[src/rtl/dcp_tx_unit_pkg.sv]
// Shared definitions for the DCP transmit unit: FSM state encoding,
// request type codes, ASCII constants and the nibble-to-hex helper.
// Build option DCP_TX_CRLF_EN appends CR LF to every word transfer.
package dcp_tx_unit_pkg;

  typedef enum logic [2:0] {
    ST_IDLE = 3'd0,
    ST_LOAD = 3'd1,
    ST_SEND = 3'd2,
    ST_NEXT = 3'd3,
    ST_ACK  = 3'd4,
    ST_REL  = 3'd5
  } tx_state_e;

  localparam logic TYPE_BYTE = 1'b0;
  localparam logic TYPE_WORD = 1'b1;

  localparam logic [7:0] ASCII_CR = 8'h0D;
  localparam logic [7:0] ASCII_LF = 8'h0A;
  localparam logic [7:0] ASCII_0  = 8'h30;
  localparam logic [7:0] ASCII_A  = 8'h41;

  // Index of the final character of a word transfer
`ifdef DCP_TX_CRLF_EN
  localparam logic [3:0] WORD_LAST_IDX = 4'd9;
`else
  localparam logic [3:0] WORD_LAST_IDX = 4'd7;
`endif

  // Uppercase hex digit for one nibble
  function automatic logic [7:0] hex_ascii(input logic [3:0] nib);
    logic [7:0] c;
    if (nib < 4'd10) c = ASCII_0 + {4'h0, nib};
    else             c = ASCII_A + {4'h0, nib - 4'd10};
    return c;
  endfunction

endpackage

[src/rtl/dcp_tx_unit_if.sv]
// Request/acknowledge handshake between a DCP command handler (master)
// and the transmit unit (slave).
interface dcp_tx_unit_if;
  logic        req_tx;
  logic        type_tx;
  logic [31:0] din;
  logic        ack_tx;
  logic        busy;

  modport master (output req_tx, output type_tx, output din,
                  input  ack_tx, input  busy);
  modport slave  (input  req_tx, input  type_tx, input  din,
                  output ack_tx, output busy);
endinterface

[src/rtl/dcp_tx_unit_uart_tx_byte.sv]
// 8N1 byte serialiser: start bit, 8 data bits LSB first, stop bit, each
// DIV clocks long. done pulses in the last cycle of the stop bit; start
// is ignored while a frame is in flight. txd comes straight from the
// shift register LSB, so reset drives it high asynchronously.
module uart_tx_byte #(
  parameter int DIV = 16
) (
  input  logic       clk,
  input  logic       rstn,
  input  logic       start,
  input  logic [7:0] data,
  output logic       txd,
  output logic       done
);

  localparam int CW = (DIV > 1) ? $clog2(DIV) : 1;
  localparam logic [CW-1:0] BAUD_LAST = CW'(DIV - 1);

  logic          busy_q,  busy_d;
  logic [CW-1:0] baud_q,  baud_d;
  logic [3:0]    bit_q,   bit_d;
  logic [9:0]    shift_q, shift_d;
  logic          baud_end;
  logic          frame_end;

  // Bit timing, frame loading and shifting
  always_comb begin
    busy_d    = busy_q;
    baud_d    = baud_q;
    bit_d     = bit_q;
    shift_d   = shift_q;
    baud_end  = busy_q && (baud_q == BAUD_LAST);
    frame_end = baud_end && (bit_q == 4'd9);
    if (!busy_q) begin
      if (start) begin
        busy_d  = 1'b1;
        baud_d  = '0;
        bit_d   = 4'd0;
        shift_d = {1'b1, data, 1'b0};
      end
    end else if (baud_end) begin
      baud_d  = '0;
      // Refill with ones so the line rests high once the stop bit is out
      shift_d = {1'b1, shift_q[9:1]};
      if (frame_end) begin
        busy_d = 1'b0;
        bit_d  = 4'd0;
      end else begin
        bit_d  = bit_q + 4'd1;
      end
    end else begin
      baud_d = baud_q + 1'b1;
    end
  end

  // Serialiser state registers
  always_ff @(posedge clk or negedge rstn) begin
    if (!rstn) begin
      busy_q  <= 1'b0;
      baud_q  <= '0;
      bit_q   <= 4'd0;
      shift_q <= '1;
    end else begin
      busy_q  <= busy_d;
      baud_q  <= baud_d;
      bit_q   <= bit_d;
      shift_q <= shift_d;
    end
  end

  assign txd  = shift_q[0];
  assign done = frame_end;

endmodule

[src/rtl/dcp_tx_unit.sv]
// DCP transmit responder: captures one request, formats it as a raw byte
// or as 8 uppercase hex characters (MSB nibble first), serialises the
// characters over UART 8N1 and pulses ack_tx after the final stop bit.
// Build option DCP_TX_CRLF_EN: word transfers are followed by CR LF.
module dcp_tx_unit
  import dcp_tx_unit_pkg::*;
#(
  parameter int CLK_FREQ = 100_000_000,
  parameter int BAUD     = 9600
) (
  input  logic          clk,
  input  logic          rstn,
  dcp_tx_unit_if.slave  tx,
  output logic          txd
);

  localparam int DIV = CLK_FREQ / BAUD;

  tx_state_e   state_q, state_d;
  logic        type_q,  type_d;
  logic [31:0] din_q,   din_d;
  logic [3:0]  idx_q,   idx_d;

  logic [3:0]  last_idx;
  logic [2:0]  nib_sel;
  logic [3:0]  nib;
  logic [7:0]  char_sel;
  logic        ser_start;
  logic        ser_done;

  // Character selection for the current index
  always_comb begin
    nib_sel  = 3'd7 - idx_q[2:0];
    nib      = din_q[{nib_sel, 2'b00} +: 4];
    last_idx = (type_q == TYPE_WORD) ? WORD_LAST_IDX : 4'd0;
    char_sel = din_q[7:0];
    if (type_q == TYPE_WORD) begin
`ifdef DCP_TX_CRLF_EN
      if (idx_q == 4'd8)      char_sel = ASCII_CR;
      else if (idx_q == 4'd9) char_sel = ASCII_LF;
      else                    char_sel = hex_ascii(nib);
`else
      char_sel = hex_ascii(nib);
`endif
    end
  end

  // Request FSM: next state, capture and character index
  always_comb begin
    state_d = state_q;
    type_d  = type_q;
    din_d   = din_q;
    idx_d   = idx_q;
    case (state_q)
      ST_IDLE: begin
        if (tx.req_tx) begin
          type_d  = tx.type_tx;
          din_d   = tx.din;
          idx_d   = 4'd0;
          state_d = ST_LOAD;
        end
      end
      ST_LOAD: state_d = ST_SEND;
      ST_SEND: begin
        if (ser_done) state_d = ST_NEXT;
      end
      ST_NEXT: begin
        if (idx_q == last_idx) begin
          state_d = ST_ACK;
        end else begin
          idx_d   = idx_q + 4'd1;
          state_d = ST_LOAD;
        end
      end
      ST_ACK: state_d = ST_REL;
      // Hold here until the handler drops its level request
      ST_REL: begin
        if (!tx.req_tx) state_d = ST_IDLE;
      end
      default: state_d = ST_IDLE;
    endcase
  end

  // Request FSM registers
  always_ff @(posedge clk or negedge rstn) begin
    if (!rstn) begin
      state_q <= ST_IDLE;
      type_q  <= TYPE_BYTE;
      din_q   <= '0;
      idx_q   <= 4'd0;
    end else begin
      state_q <= state_d;
      type_q  <= type_d;
      din_q   <= din_d;
      idx_q   <= idx_d;
    end
  end

  assign ser_start = (state_q == ST_LOAD);
  assign tx.ack_tx = (state_q == ST_ACK);
  assign tx.busy   = (state_q != ST_IDLE);

  uart_tx_byte #(
    .DIV (DIV)
  ) u_ser (
    .clk   (clk),
    .rstn  (rstn),
    .start (ser_start),
    .data  (char_sel),
    .txd   (txd),
    .done  (ser_done)
  );

endmodule

[src/flat_wrapper.sv]
// flat-port wrapper written by rule: the top's interface ports become plain ports
module dcp_tx_unit_flat import dcp_tx_unit_pkg::*;
#(
  parameter int CLK_FREQ = 100_000_000,
  parameter int BAUD     = 9600
)
  (clk, rstn, txd, tx_req_tx, tx_type_tx, tx_din, tx_ack_tx, tx_busy);
  dcp_tx_unit_if tx_i ();
  input  logic clk;
  input  logic rstn;
  output logic txd;
  input wire logic [$bits(tx_i.req_tx)-1:0] tx_req_tx;
  input wire logic [$bits(tx_i.type_tx)-1:0] tx_type_tx;
  input wire logic [$bits(tx_i.din)-1:0] tx_din;
  output wire logic [$bits(tx_i.ack_tx)-1:0] tx_ack_tx;
  output wire logic [$bits(tx_i.busy)-1:0] tx_busy;
  assign tx_i.req_tx = tx_req_tx;
  assign tx_i.type_tx = tx_type_tx;
  assign tx_i.din = tx_din;
  assign tx_ack_tx = tx_i.ack_tx;
  assign tx_busy = tx_i.busy;
  dcp_tx_unit #(.CLK_FREQ(CLK_FREQ), .BAUD(BAUD)) u_core (.clk(clk), .rstn(rstn), .tx(tx_i), .txd(txd));
endmodule
[config.mk]
export PLATFORM = ihp-sg13g2
export DESIGN_NAME = dcp_tx_unit_flat
export DESIGN_NICKNAME = d
export VERILOG_FILES = /design/src/rtl/dcp_tx_unit_pkg.sv /design/src/rtl/dcp_tx_unit_if.sv /design/src/rtl/dcp_tx_unit_uart_tx_byte.sv /design/src/rtl/dcp_tx_unit.sv /design/src/flat_wrapper.sv
export SDC_FILE = /design/constraint.sdc
export NUM_CORES = 1
export LEC_CHECK = 0
export BUFFER_PORTS_ARGS = -buffer_cell sg13g2_buf_2
export CAP_MARGIN = 40
export CELL_PAD_IN_SITES_DETAIL_PLACEMENT = 2
export CELL_PAD_IN_SITES_GLOBAL_PLACEMENT = 2
export CORE_MARGIN = 24
export CORE_UTILIZATION = 25
export DETAILED_ROUTE_END_ITERATION = 6
export GPL_TIMING_DRIVEN = 1
export PLACE_DENSITY = 0.57
export SKIP_CTS_REPAIR_TIMING = 1
export SLEW_MARGIN = 15
export SYNTH_ARGS = -nofsm -noshare
export SYNTH_HDL_FRONTEND = slang
export SYNTH_SLANG_ARGS = --single-unit
[constraint.sdc]
create_clock -name clk -period 1.85 [get_ports clk]
set_input_delay 0.2775 -clock clk [delete_from_list [all_inputs] [get_ports clk]]
set_output_delay 0.2775 -clock clk [all_outputs]
set_load 0.05 [all_outputs]
* Word-level counts from Yosys, hierarchy flattened
Index checks and enable logic that the tools add are counted.
** Operators by class
- Add/subtract/negate cells :: 7
- $lt $le $gt $ge :: 1
- Eq/ne operators :: 13
- Shift operators :: 1
- Muxes and demuxes :: 25
- Reduce and logical (&&, ||, !) cells :: 10
** Operators with widths (number)
- $mux 14 :: 3
- $shiftx 32x6->4 :: 1
- $mux 10 :: 3
- $mux 4 :: 6
- $pmux 3 s6 :: 1
- $mux 8 :: 2
- $mux 3 :: 5
- $add 14x1->14 const B :: 1
- $eq 14x14->1 const B :: 1
- $add 4x1->4 const B :: 2
- $add 7x4->8 const A :: 1
- $pmux 4 s2 :: 1
- $add 6x4->7 const A :: 1
- $eq 3x2->1 const B :: 2
- $eq 3x3->1 const B :: 2
- $ne 2x2->1 const B :: 3
- $reduce_and 3->1 :: 2
- $eq 4x4->1 :: 1
- $eq 4x4->1 const B :: 1
- $lt 4x4->1 const B :: 1
- $mux 1 :: 4
- $ne 2x1->1 const B :: 2
- $reduce_and 2->1 :: 2
- $reduce_bool 2->1 :: 2
- 6 further kinds :: 7
** Word-level totals
- Register bits :: 69
- Logic and storage cells :: 65

* Longest topological paths before layout
Gate-level depths: netlist of the first run.
- Depth in word-level cells :: 8
- Gate-level depth with buffers :: 7
- Mapped depth without buffers :: 5

* Cells and area by module
From an unflattened synthesis of the first run, not the netlist that was laid out.
** Unflattened totals
- Cells, all modules :: 338
- Area, all modules :: 6577.1 um^2
** By module, submodules not included
- dcp_tx_unit :: instances 1, cells each 166, area each 3750.3 um^2, seq. area each 1959.6 um^2
- uart_tx_byte :: instances 1, cells each 172, area each 2826.8 um^2, seq. area each 1371.7 um^2

* Worst setup path after synthesis of the first run
Ideal clock, no wire load.
- Kind :: register to register
- From :: register u_core.u_ser.baud_q[0]
- To :: register u_core.u_ser.shift_q[4]
- Setup time :: 119 ps
- Arrival time :: 1207 ps
- Path slack :: 524 ps
- Stages on the path, launching flop included :: 7
- Buffers on the path :: 1
- Clock period less this slack :: 1326 ps
- Path through :: dfrbpq_1 > nand4_1 > or4_1 > o21ai_1 > buf_2 > mux2_1 > a21o_1
** On the way
- Longest elaborated chain between the ends :: 4
** RTL lines
- from (decl) :: RTL line dcp_tx_unit_uart_tx_byte.sv:20 : logic [CW-1:0] baud_q, baud_d;
- from (signal assigned) :: RTL line dcp_tx_unit_uart_tx_byte.sv:65 : baud_q <= baud_d;
- $eq 14x14->1 :: RTL line dcp_tx_unit_uart_tx_byte.sv:32 : baud_end = busy_q && (baud_q == BAUD_LAST);
- $logic_and 1x1->1 :: RTL line dcp_tx_unit_uart_tx_byte.sv:32
- $ne 2x1->1 (no source line)
- $reduce_and 2->1 (no source line)
- to (signal assigned) :: RTL line dcp_tx_unit_uart_tx_byte.sv:67 : shift_q <= shift_d;
- to (decl) :: RTL line dcp_tx_unit_uart_tx_byte.sv:22 : logic [9:0] shift_q, shift_d;
No other way between the ends.
A chain may end at the register's enable or synchronous reset.

* Final worst setup path of the first run
- From :: register u_core.idx_q[0]
- To :: register u_core.u_ser.shift_q[1]
** On the way
- Longest elaborated chain between the ends :: 8
- Elaborated cells on any way between the ends :: 10
- Classes of those cells :: add/sub (4); order compare (1); shift (1); mux (4)
** RTL lines
- from (decl) :: RTL line dcp_tx_unit.sv:22 : logic [3:0] idx_q, idx_d;
- from (signal assigned) :: RTL line dcp_tx_unit.sv:95 : idx_q <= idx_d;
- $sub 3x3->3 (*) :: RTL line dcp_tx_unit.sv:33 : nib_sel = 3'd7 - idx_q[2:0];
- $shiftx 32x6->4 (*) :: RTL line dcp_tx_unit.sv:34 : nib = din_q[{nib_sel, 2'b00} +: 4];
- $sub 4x4->4 :: RTL line dcp_tx_unit_pkg.sv:34 : else c = ASCII_A + {4'h0, nib - 4'd10};
- $add 7x4->8 :: RTL line dcp_tx_unit_pkg.sv:34
- $mux 8 (*) :: RTL line dcp_tx_unit_pkg.sv:33 : if (nib < 4'd10) c = ASCII_0 + {4'h0, nib};
- $mux 8 (*) :: RTL line dcp_tx_unit.sv:37 : if (type_q == TYPE_WORD) begin
- $mux 10 (*) :: RTL line dcp_tx_unit_uart_tx_byte.sv:35 : if (start) begin
- $mux 10 (*) :: RTL line dcp_tx_unit_uart_tx_byte.sv:34 : if (!busy_q) begin
Every way passes the cells marked *; elsewhere a longest branch is shown, timed or not. The select of a mux whose other input is x is not followed.

==> impl_metrics.env, run 1 <==
export IMPL_start_kind="register"
export IMPL_clkPwrFrac_pct=29.4
export IMPL_fin_skew_ns=0.00541
export IMPL_top_usage_layer="Metal2"
export IMPL_synth_nets=369
export IMPL_clk_pin_slew_ns=0.03
export IMPL_layout_drive_gt1_share_pct=15.7
export IMPL_num_tap_cells=0
export IMPL_hold_class="in2reg"
export IMPL_clock_fmax_mhz=651
export IMPL_final_cells=421
export IMPL_syn_inst=333
export IMPL_status="finished with violations"
export IMPL_setup_tns_ns=0
export IMPL_cts_sinks=68
export IMPL_period_share_pct=83.0
export IMPL_synth_most_common_cell="dfrbpq_1"
export IMPL_final_core_util_pct=31.1
export IMPL_leakagePower_nw=1100
export IMPL_muxShareOfSynthArea_pct=16.7
export IMPL_maxCapViolations=0
export IMPL_worstSetupEndpointType="register"
export IMPL_gr_usage_metal3_pct=7.55
export IMPL_synth_comb_area_leader="multiplexers"
export IMPL_grtUsagemetal2_pct=11.0
export IMPL_rsz0062_at_grt="no"
export IMPL_grt_max_degree=17
export IMPL_critPathArrivalTime_ns=1.70
export IMPL_synth_top_flop_cell="dfrbpq_1"
export IMPL_p_sw_share_pct=23.3
export IMPL_tightestPinTransition_ns=0.362
export IMPL_synth_compound_area_share_pct=10.7
export IMPL_layout_min_cycle_time_ns=1.54
export IMPL_antenna_found_initial=0
export IMPL_critical_path_required_ns=2.01
export IMPL_detail_route_wl_per_cell_um=32.9
export IMPL_post_dp_hpwl_um=10800
export IMPL_firstDrtPassIters=4
export IMPL_clockRootBuffer="buf_8"
export IMPL_syn_avg_cell_area_um2=19.2
export IMPL_switching_power_mw=1.48
export IMPL_start_util_pct=25.8
export IMPL_dieHeight_um=208
export IMPL_grt_pass1_wl_um=21800
export IMPL_seq_area_frac_synth_pct=52.0
export IMPL_finalHoldViolations=0
export IMPL_slew_violations=0
export IMPL_ys_types=29
export IMPL_drc=0
export IMPL_syn_area_mm2=0.00640
export IMPL_overflow=0
export IMPL_rows=41
export IMPL_path_cells="buf_1, mux4_1, mux2_1, o21ai_1, or4_1, nand4_1"
export IMPL_ios=39
export IMPL_drv_fanout=1
export IMPL_cts_htree_levels=4
export IMPL_yosysWarnings=1
export IMPL_intPower_mw=4.87
export IMPL_power_frac_comb_pct=21.8
export IMPL_synth_xor_area_share_pct=1.13
export IMPL_cp_max_fo=6
export IMPL_drtAntennaViolNets=0
export IMPL_cts_buffers_inserted=17
export IMPL_detail_route_wirelength_um=13800
export IMPL_ys_top_cells_by_count="dfrbpq_1 (68), mux2_1 (42), o21ai_1 (40)"
export IMPL_synth_simple_area_share_pct=16.1
export IMPL_crit_type="reg2reg"
export IMPL_seqPwrFrac_pct=48.8
export IMPL_drt_iter0_drc=81
export IMPL_grt_util_all_layers_pct=4.54
export IMPL_core_mm2=0.0248
export IMPL_cts_tree="done"
export IMPL_dieArea_mm2=0.0433
export IMPL_place_inst=392
export IMPL_viasPerCell=6.53
export IMPL_synth_top_cell_by_area="dfrbpq_1"
export IMPL_die_w_um=208
export IMPL_slew_headroom_pct=85.6
export IMPL_violations="max-fanout violations"
export IMPL_vdd_drop_max_v=0.0105
export IMPL_critPathMaxStageDelay_ns=0.32
export IMPL_area_growth_pct=20.4
export IMPL_port_buffers=38
export IMPL_grt_pass1_vias=3114
export IMPL_ys_ff_latch=68
export IMPL_routabilityCongestion=0.503
export IMPL_synth_top_area_share_pct=52.0
export IMPL_power_density_mw_per_mm2=825
export IMPL_timing_final_ws_setup_ns=0.315
export IMPL_antenna_cells=0
export IMPL_num_vias=2750
export IMPL_clkLatencyLatePin_ns=0.30
export IMPL_nNetsFinal=447
export IMPL_use_metal4_pct=0
export IMPL_ctsLongestPathBuffers=2
export IMPL_slowest_stage="dfrbpq_1"
export IMPL_setup_viol=0
export IMPL_synth_area_leaders="dfrbpq_1 (52%), mux2_1 (12%), o21ai_1 (5.7%)"
export IMPL_post_place_ws_ns=0.309
## critical path: cells and delay by family (launching register included)
| kind | cells | cell delay (ns) |
|---|---|---|
| buffers and inverters | 1 | 0.26 |
| muxes | 2 | 0.44 |
| and+or+nand+nor | 2 | 0.26 |
| DFF | 1 | 0.32 |
| AOI/OAI and AO/OA | 1 | 0.13 |
## cell type report
class | count | area [um^2]
inverters | 14 | 76.2
clock buffers | 17 | 749
flip-flops and latches | 68 | 3330
repair buffers | 75 | 630
multi-input cells | 235 | 2860
clock inverters | 12 | 65.3
fillers | 1702 | 17100
## metal layers
metal   wire length, um  share of wire [%]
Metal2             7310                 53
Metal3             6440                 47
Metal4               83               0.60
Metal5                0                  0
## kinds of logic (layout without fill, tap and decap cells)
kind of cell           count (synthesis)  after routing
flip-flops                            68             68
AND/OR/NAND/NOR                      109            109
buffers and inverters                 30            118
multiplexers                          50             50
XOR/XNOR                               5              5
AO/OA/AOI/OAI                         71             71
## worst paths after layout
path	from	end	slack, ns	cells after the start
hold / removal	tx_din[24]	u_core.din_q[24]	0.17	2
setup / recovery	u_core.idx_q[0]	u_core.u_ser.shift_q[1]	0.31	6
min in group asynchronous	rstn	u_core.din_q[21]	0.20	1
max in group asynchronous	rstn	u_core.u_ser.baud_q[0]	1.09	3
setup reg to reg	u_core.idx_q[0]	u_core.u_ser.shift_q[1]	0.31	6
hold reg to reg	u_core.u_ser.shift_q[2]	u_core.u_ser.shift_q[2]	0.30	2
## flip-flops by register name, indices dropped and copies added, names as in the netlist
name	count
u_core.din_q	32
u_core.idx_q	4
u_core.state_q	3
u_core.type_q	1
u_core.u_ser.baud_q	14
u_core.u_ser.bit_q	4
u_core.u_ser.busy_q	1
u_core.u_ser.shift_q	9
## power by group through the flow
stage | sequential [mW] | clock (mW) | combinational [mW]
2_1_floorplan | 2.97 | 0 | 1.15
3_3_place_gp | 3.13 | 0 | 1.38
5_1_grt | 3.18 | 1.97 | 1.53
4_1_cts | 3.12 | 1.91 | 1.41
3_5_place_dp | 3.13 | 0 | 1.40
6_report | 3.10 | 1.87 | 1.38
## layout by cell type (no fill, tap or decap)
| master | instances |
|---|---|
| dfrbpq_1 | 68 |
| buf_2 | 43 |
| mux2_1 | 42 |
| o21ai_1 | 40 |
| buf_1 | 31 |
| nand2_1 | 27 |
| inv_1 | 26 |
| nor2_1 | 18 |
| a21oi_1 | 18 |
| buf_16 | 16 |
| nand2b_1 | 12 |
| nand3_1 | 11 |
| nor2b_1 | 9 |
| mux4_1 | 8 |
| nand4_1 | 7 |
| nor4_1 | 6 |
| a21o_1 | 5 |
| a22oi_1 | 5 |
| nor4_2 | 4 |
| and2_1 | 4 |
| or4_1 | 3 |
| nand3b_1 | 3 |
| xnor2_1 | 3 |
| and4_1 | 3 |
| a221oi_1 | 2 |
| xor2_1 | 2 |
| nor3_1 | 1 |
| a21oi_2 | 1 |
| and3_1 | 1 |
| buf_8 | 1 |
| buf_4 | 1 |
## through the flow
stage	cell area [um^2]	hold WS, ns	total power, mW
2_1_floorplan	6400	0.271	4.12
3_3_place_gp	6890	0.298	4.51
3_5_place_dp	6890	0.297	4.54
4_1_cts	7710	0.147	6.44
5_1_grt	7710	0.145	6.67
6_report	7710	0.173	6.36
(Power assumes the default switching activity.)
==> run 2, diff against run 1 <==
Settings changed: PLACE_DENSITY 0.57 to 0.59.
Clock period 1.85 ns to 1.3 ns, I/O delays scaled along.
==> run 2 against run 1 <==
Non-clock buffer count is 31 higher. Global-route usage hardly changed. Largest power group unchanged. The run still ends with max-fanout violations unresolved. Via count is 3.2% higher. Fmax is 24% higher. Core utilization is 1.3 points higher. Clock skew hardly changed. Highest routed layer unchanged. Critical path depth is 1 higher. Power is 46% higher. Sequential share of layout area is 1.6 points lower. Combinational power is 60% higher. Clock power is 43% higher.
==> impl_metrics.env, run 2 (same netlist as run 1, synthesis figures left out) <==
export IMPL_slew_violations=0
export IMPL_ios=39
export IMPL_total_power_mw=9.25
export IMPL_clock_fmax_mhz=809
export IMPL_drc=0
export IMPL_port_buffers=38
export IMPL_num_tap_cells=0
export IMPL_clk_pin_slew_ns=0.03
export IMPL_cp_max_fo=8
export IMPL_cts_sinks=68
export IMPL_post_dp_hpwl_um=11000
export IMPL_ctsLongestPathBuffers=2
export IMPL_firstDrtPassIters=4
export IMPL_fillers=1674
export IMPL_leakagePower_nw=1090
export IMPL_cts_htree_levels=4
export IMPL_start_util_pct=25.8
export IMPL_dieHeight_um=208
export IMPL_layout_min_cycle_time_ns=1.24
export IMPL_area_growth_pct=25.5
export IMPL_clkPwrFrac_pct=28.9
export IMPL_critical_path_required_ns=1.47
export IMPL_cts_buffers_inserted=17
export IMPL_top_regs="u_core.din_q x32, u_core.u_ser.baud_q x14, u_core.u_ser.shift_q x9"
export IMPL_grt_max_degree=17
export IMPL_path_cells="buf_8, mux4_1, mux2_1, o21ai_1, buf_2, mux2_1, o21ai_1"
export IMPL_grt_pass1_wl_um=22000
export IMPL_violations="max-fanout violations"
export IMPL_antenna_found_initial=0
export IMPL_maxCapViolations=0
export IMPL_clkLatencyLatePin_ns=0.30
export IMPL_core_mm2=0.0248
export IMPL_worst_path_stages=7
export IMPL_slowest_stage="mux4_1"
export IMPL_worstSetupEndpointType="register"
export IMPL_power_frac_comb_pct=23.9
export IMPL_vdd_drop_max_v=0.0137
export IMPL_drt_iter0_drc=82
export IMPL_grt_util_all_layers_pct=4.57
export IMPL_routabilityCongestion=0.497
export IMPL_setup_viol=0
export IMPL_viasPerCell=6.24
export IMPL_final_cell_mix="dfrbpq_1 (63), buf_1 (53), buf_2 (52), mux2_1 (42), o21ai_1 (40)"
export IMPL_antenna_cells=0
export IMPL_seqPwrFrac_pct=47.2
export IMPL_reg2reg_depth=7
export IMPL_drv_fanout=1
export IMPL_crit_start="u_core.idx_q[0]"
export IMPL_slew_headroom_pct=87.2
export IMPL_period_share_pct=95.1
export IMPL_largest_register_ffs=32
export IMPL_num_vias=2837
export IMPL_detail_route_wirelength_um=14100
export IMPL_nNetsFinal=478
export IMPL_critical_path_top_delay_family="multiplexers"
export IMPL_final_common_cell="dfrbpq_1"
export IMPL_dieArea_mm2=0.0433
export IMPL_cts_tree="done"
export IMPL_tightestPinTransition_ns=0.321
export IMPL_status="finished with violations"
export IMPL_overflow=0
export IMPL_layout_drive_gt1_share_pct=18.9
export IMPL_critPathMaxStageDelay_ns=0.23
export IMPL_power_density_mw_per_mm2=1150
export IMPL_clockRootBuffer="buf_8"
export IMPL_crit_type="reg2reg"
export IMPL_fin_skew_ns=0.00557
export IMPL_rows=41
export IMPL_r2r_start="u_core.idx_q[0]"
export IMPL_finalHoldViolations=0
export IMPL_grt_pass1_vias=3239
export IMPL_hold_class="in2reg"
export IMPL_cp_num_buf_inv=2
export IMPL_timing_hold_ws_ns=0.0916
export IMPL_intPower_mw=7.10
export IMPL_detail_route_wl_per_cell_um=31.1
export IMPL_start_kind="register"
export IMPL_holdCritStartpoint="tx_din[3]"
export IMPL_drtAntennaViolNets=0
export IMPL_top_register="u_core.din_q"
export IMPL_die_w_um=208
export IMPL_holdPathStages=2
export IMPL_switching_power_mw=2.15
export IMPL_critPathArrivalTime_ns=1.40
export IMPL_p_sw_share_pct=23.3
## run 2: path summary, 6_finish.rpt
kind                       slack, ns                 endpoint
max                             0.06  u_core.u_ser.shift_q[5]
min                             0.09          u_core.din_q[3]
max reg2reg                     0.06  u_core.u_ser.shift_q[5]
min reg2reg                     0.30  u_core.u_ser.shift_q[8]
max in group asynchronous       0.72         u_core.din_q[24]
min in group asynchronous       0.19        u_core.state_q[0]
## run 2: area by class of cell
class,instances,area [um^2],share of cell area [%]
sequential,68,3340,41.6
multi-input combinational,235,2870,35.7
timing repair buffer,106,911,11.3
clock buffer,20,771,9.60
inverter,14,76.2,0.949
clock inverter,12,65.3,0.813
## run 2: metal layers
layer | GRT usage [%] | wire length [um] | vias up
Metal4 | 0.0411 | 136 | 0
Metal3 | 7.86 | 6530 | 15
Metal2 | 10.7 | 7470 | 1328
Metal5 | 0 | 0 | -
Metal1 | - | - | 1494
## run 2: power by group through the flow
stage / clock network (mW) / registers, mW / logic (mW)
2_1_floorplan: 0 / 4.23 / 1.64
3_3_place_gp: 0 / 4.40 / 2.13
3_5_place_dp: 0 / 4.41 / 2.17
4_1_cts: 2.71 / 4.39 / 2.19
5_1_grt: 2.80 / 4.46 / 2.44
6_report: 2.67 / 4.36 / 2.21
## run 2: stage by stage
| stage | setup slack (ns) | instance area (um^2) | setup TNS, ns | cells | utilization (%) |
|---|---|---|---|---|---|
| finish | 0.0643 | 8030 | 0 | 455 | 32.4 |
| global route | -0.0168 | 8030 | -0.0168 | 455 | 32.4 |
| CTS | -0.0362 | 7980 | -0.0651 | 451 | 32.2 |
| detailed placement | -0.0344 | 7150 | -0.0655 | 419 | 28.8 |
| global placement | 0.0137 | 7150 | 0 | 419 | 28.8 |
| floorplan | 0.000899 | 6410 | 0 | 333 | - |
## run 2: worst reg2reg max path, stage delays in order (launching register included)
cell and delay (ns):
dfrbpq_2 0.21, buf_8 0.11, mux4_1 0.23, mux2_1 0.14, o21ai_1 0.10, buf_2 0.13, mux2_1 0.13, o21ai_1 0.07
==> run 3, diff against run 2 <==
Settings changed: MAX_ROUTING_LAYER set to Metal4.
==> run 3 against run 2 <==
The flow still finishes with violations (max-fanout violations). Via count increased by 0.74%. Largest power group unchanged. Wire length about the same. Critical endpoint is now u_core.u_ser.bit_q[2]. Register-to-register slack about the same. Clock power about the same. Critical path depth unchanged. Global-route usage increased by 1.8 points. Cell count unchanged. Non-clock buffer count unchanged. Clock skew increased by 0.00092 ns.
==> impl_metrics.env, run 3 (same netlist as run 1, synthesis figures left out) <==
export IMPL_grt_pass1_wl_um=22000
export IMPL_nNetsFinal=478
export IMPL_violations="max-fanout violations"
export IMPL_timing_hold_ws_ns=0.0916
export IMPL_cts_sinks=68
export IMPL_rows=41
export IMPL_antenna_cells=0
export IMPL_grt_max_degree=17
export IMPL_slew_violations=0
export IMPL_die_w_um=208
export IMPL_finalHoldViolations=0
export IMPL_final_cells=455
export IMPL_detail_route_wl_per_cell_um=31.1
export IMPL_final_core_util_pct=32.4
export IMPL_hold_class="in2reg"
export IMPL_final_common_cell="dfrbpq_1"
export IMPL_maxCapViolations=0
export IMPL_slew_headroom_pct=86.8
export IMPL_viasPerCell=6.28
export IMPL_cts_tree="done"
export IMPL_period_share_pct=94.2
export IMPL_power_density_mw_per_mm2=1150
export IMPL_cts_htree_levels=4
export IMPL_port_buffers=38
export IMPL_ios=39
export IMPL_status="finished with violations"
export IMPL_clock_fmax_mhz=816
export IMPL_start_kind="register"
export IMPL_area_growth_pct=25.5
export IMPL_grt_util_all_layers_pct=6.33
export IMPL_setup_viol=0
export IMPL_largest_register_ffs=32
export IMPL_tightestPinTransition_ns=0.332
export IMPL_crit_type="reg2reg"
export IMPL_vdd_drop_max_v=0.0137
export IMPL_critical_path_required_ns=1.48
export IMPL_top_regs="u_core.din_q x32, u_core.u_ser.baud_q x14, u_core.u_ser.shift_q x9"
export IMPL_dieArea_mm2=0.0433
export IMPL_ctsLongestPathBuffers=2
export IMPL_drt_iter0_drc=112
export IMPL_critPathArrivalTime_ns=1.41
export IMPL_core_mm2=0.0248
export IMPL_routabilityCongestion=0.614
export IMPL_top_register="u_core.din_q"
export IMPL_drtAntennaViolNets=0
export IMPL_clkLatencyLatePin_ns=0.30
export IMPL_dieHeight_um=208
export IMPL_layout_min_cycle_time_ns=1.23
export IMPL_layout_drive_gt1_share_pct=18.9
export IMPL_drc=0
export IMPL_clockRootBuffer="buf_8"
export IMPL_num_tap_cells=0
export IMPL_start_util_pct=25.8
export IMPL_fin_skew_ns=0.00649
export IMPL_drv_fanout=1
export IMPL_final_cell_mix="dfrbpq_1 (63), buf_1 (53), buf_2 (52), mux2_1 (42), o21ai_1 (40)"
export IMPL_cts_buffers_inserted=17
export IMPL_overflow=0
export IMPL_antenna_found_initial=0
export IMPL_cp_max_fo=4
export IMPL_num_vias=2858
export IMPL_worstSetupEndpointType="register"
export IMPL_firstDrtPassIters=4
export IMPL_place_inst=419
export IMPL_leakagePower_nw=1090
export IMPL_detail_route_wirelength_um=14100
export IMPL_grt_pass1_vias=3262
export IMPL_clk_pin_slew_ns=0.03
export IMPL_post_dp_hpwl_um=11000
## run 3: cell counts in the layout (fill, tap and decap cells not counted)
Identical to the previous run, type by type.
## run 3: worst paths after layout
| path | end | slack [ns] | start | cells after the start |
|---|---|---|---|---|
| max in group asynchronous | u_core.din_q[4] | 0.72 | rstn | 3 |
| hold / removal | u_core.din_q[3] | 0.09 | tx_din[3] | 2 |
| setup / recovery | u_core.u_ser.bit_q[2] | 0.07 | u_core.u_ser.baud_q[3] | 7 |
| hold reg to reg | u_core.u_ser.shift_q[8] | 0.30 | u_core.u_ser.shift_q[8] | 2 |
| min in group asynchronous | u_core.state_q[0] | 0.19 | rstn | 1 |
| setup reg to reg | u_core.u_ser.bit_q[2] | 0.07 | u_core.u_ser.baud_q[3] | 7 |
## run 3: worst max-delay path, stage by stage (launching register included)
cell and delay, ns:
dfrbpq_2 0.18, nand4_1 0.16, buf_2 0.14, nor4_2 0.15, buf_2 0.14, nand4_1 0.13
xnor2_1 0.12, and2_1 0.08
## run 3: cell type report
| cell class | instances | area (um^2) |
|---|---|---|
| Inverter | 14 | 76.2 |
| Fill cell | 1674 | 16700 |
| Sequential cell | 68 | 3340 |
| Multi-Input combinational cell | 235 | 2870 |
| Clock inverter | 12 | 65.3 |
| Clock buffer | 20 | 771 |
| Timing Repair Buffer | 106 | 911 |
## run 3: layer usage
layer   part of all wire [%]  wire [um]  vias to the layer above  GRT usage [%]
Metal2                    53       7480                     1352           10.6
Metal1                     -          -                     1494              -
Metal5                     0          0                        -              -
Metal4                  0.50         70                        0         0.0411
Metal3                    47       6580                       12           7.87
## run 3: through the flow
step	instance area [um^2]	power (mW)	setup TNS [ns]	setup WS, ns
3_3_place_gp	7150	6.53	0	0.0137
3_5_place_dp	7150	6.58	-0.0655	-0.0344
5_1_grt	8030	9.70	-0.0164	-0.0164
2_1_floorplan	6410	5.87	0	0.000899
6_report	8030	9.25	0	0.0750
4_1_cts	7980	9.29	-0.0651	-0.0362
## run 3: power breakdown
| part | internal, mW | switching (mW) |
|---|---|---|
| Combinational | 1.23 | 0.985 |
| Clock | 1.89 | 0.776 |
| Sequential | 3.98 | 0.388 |
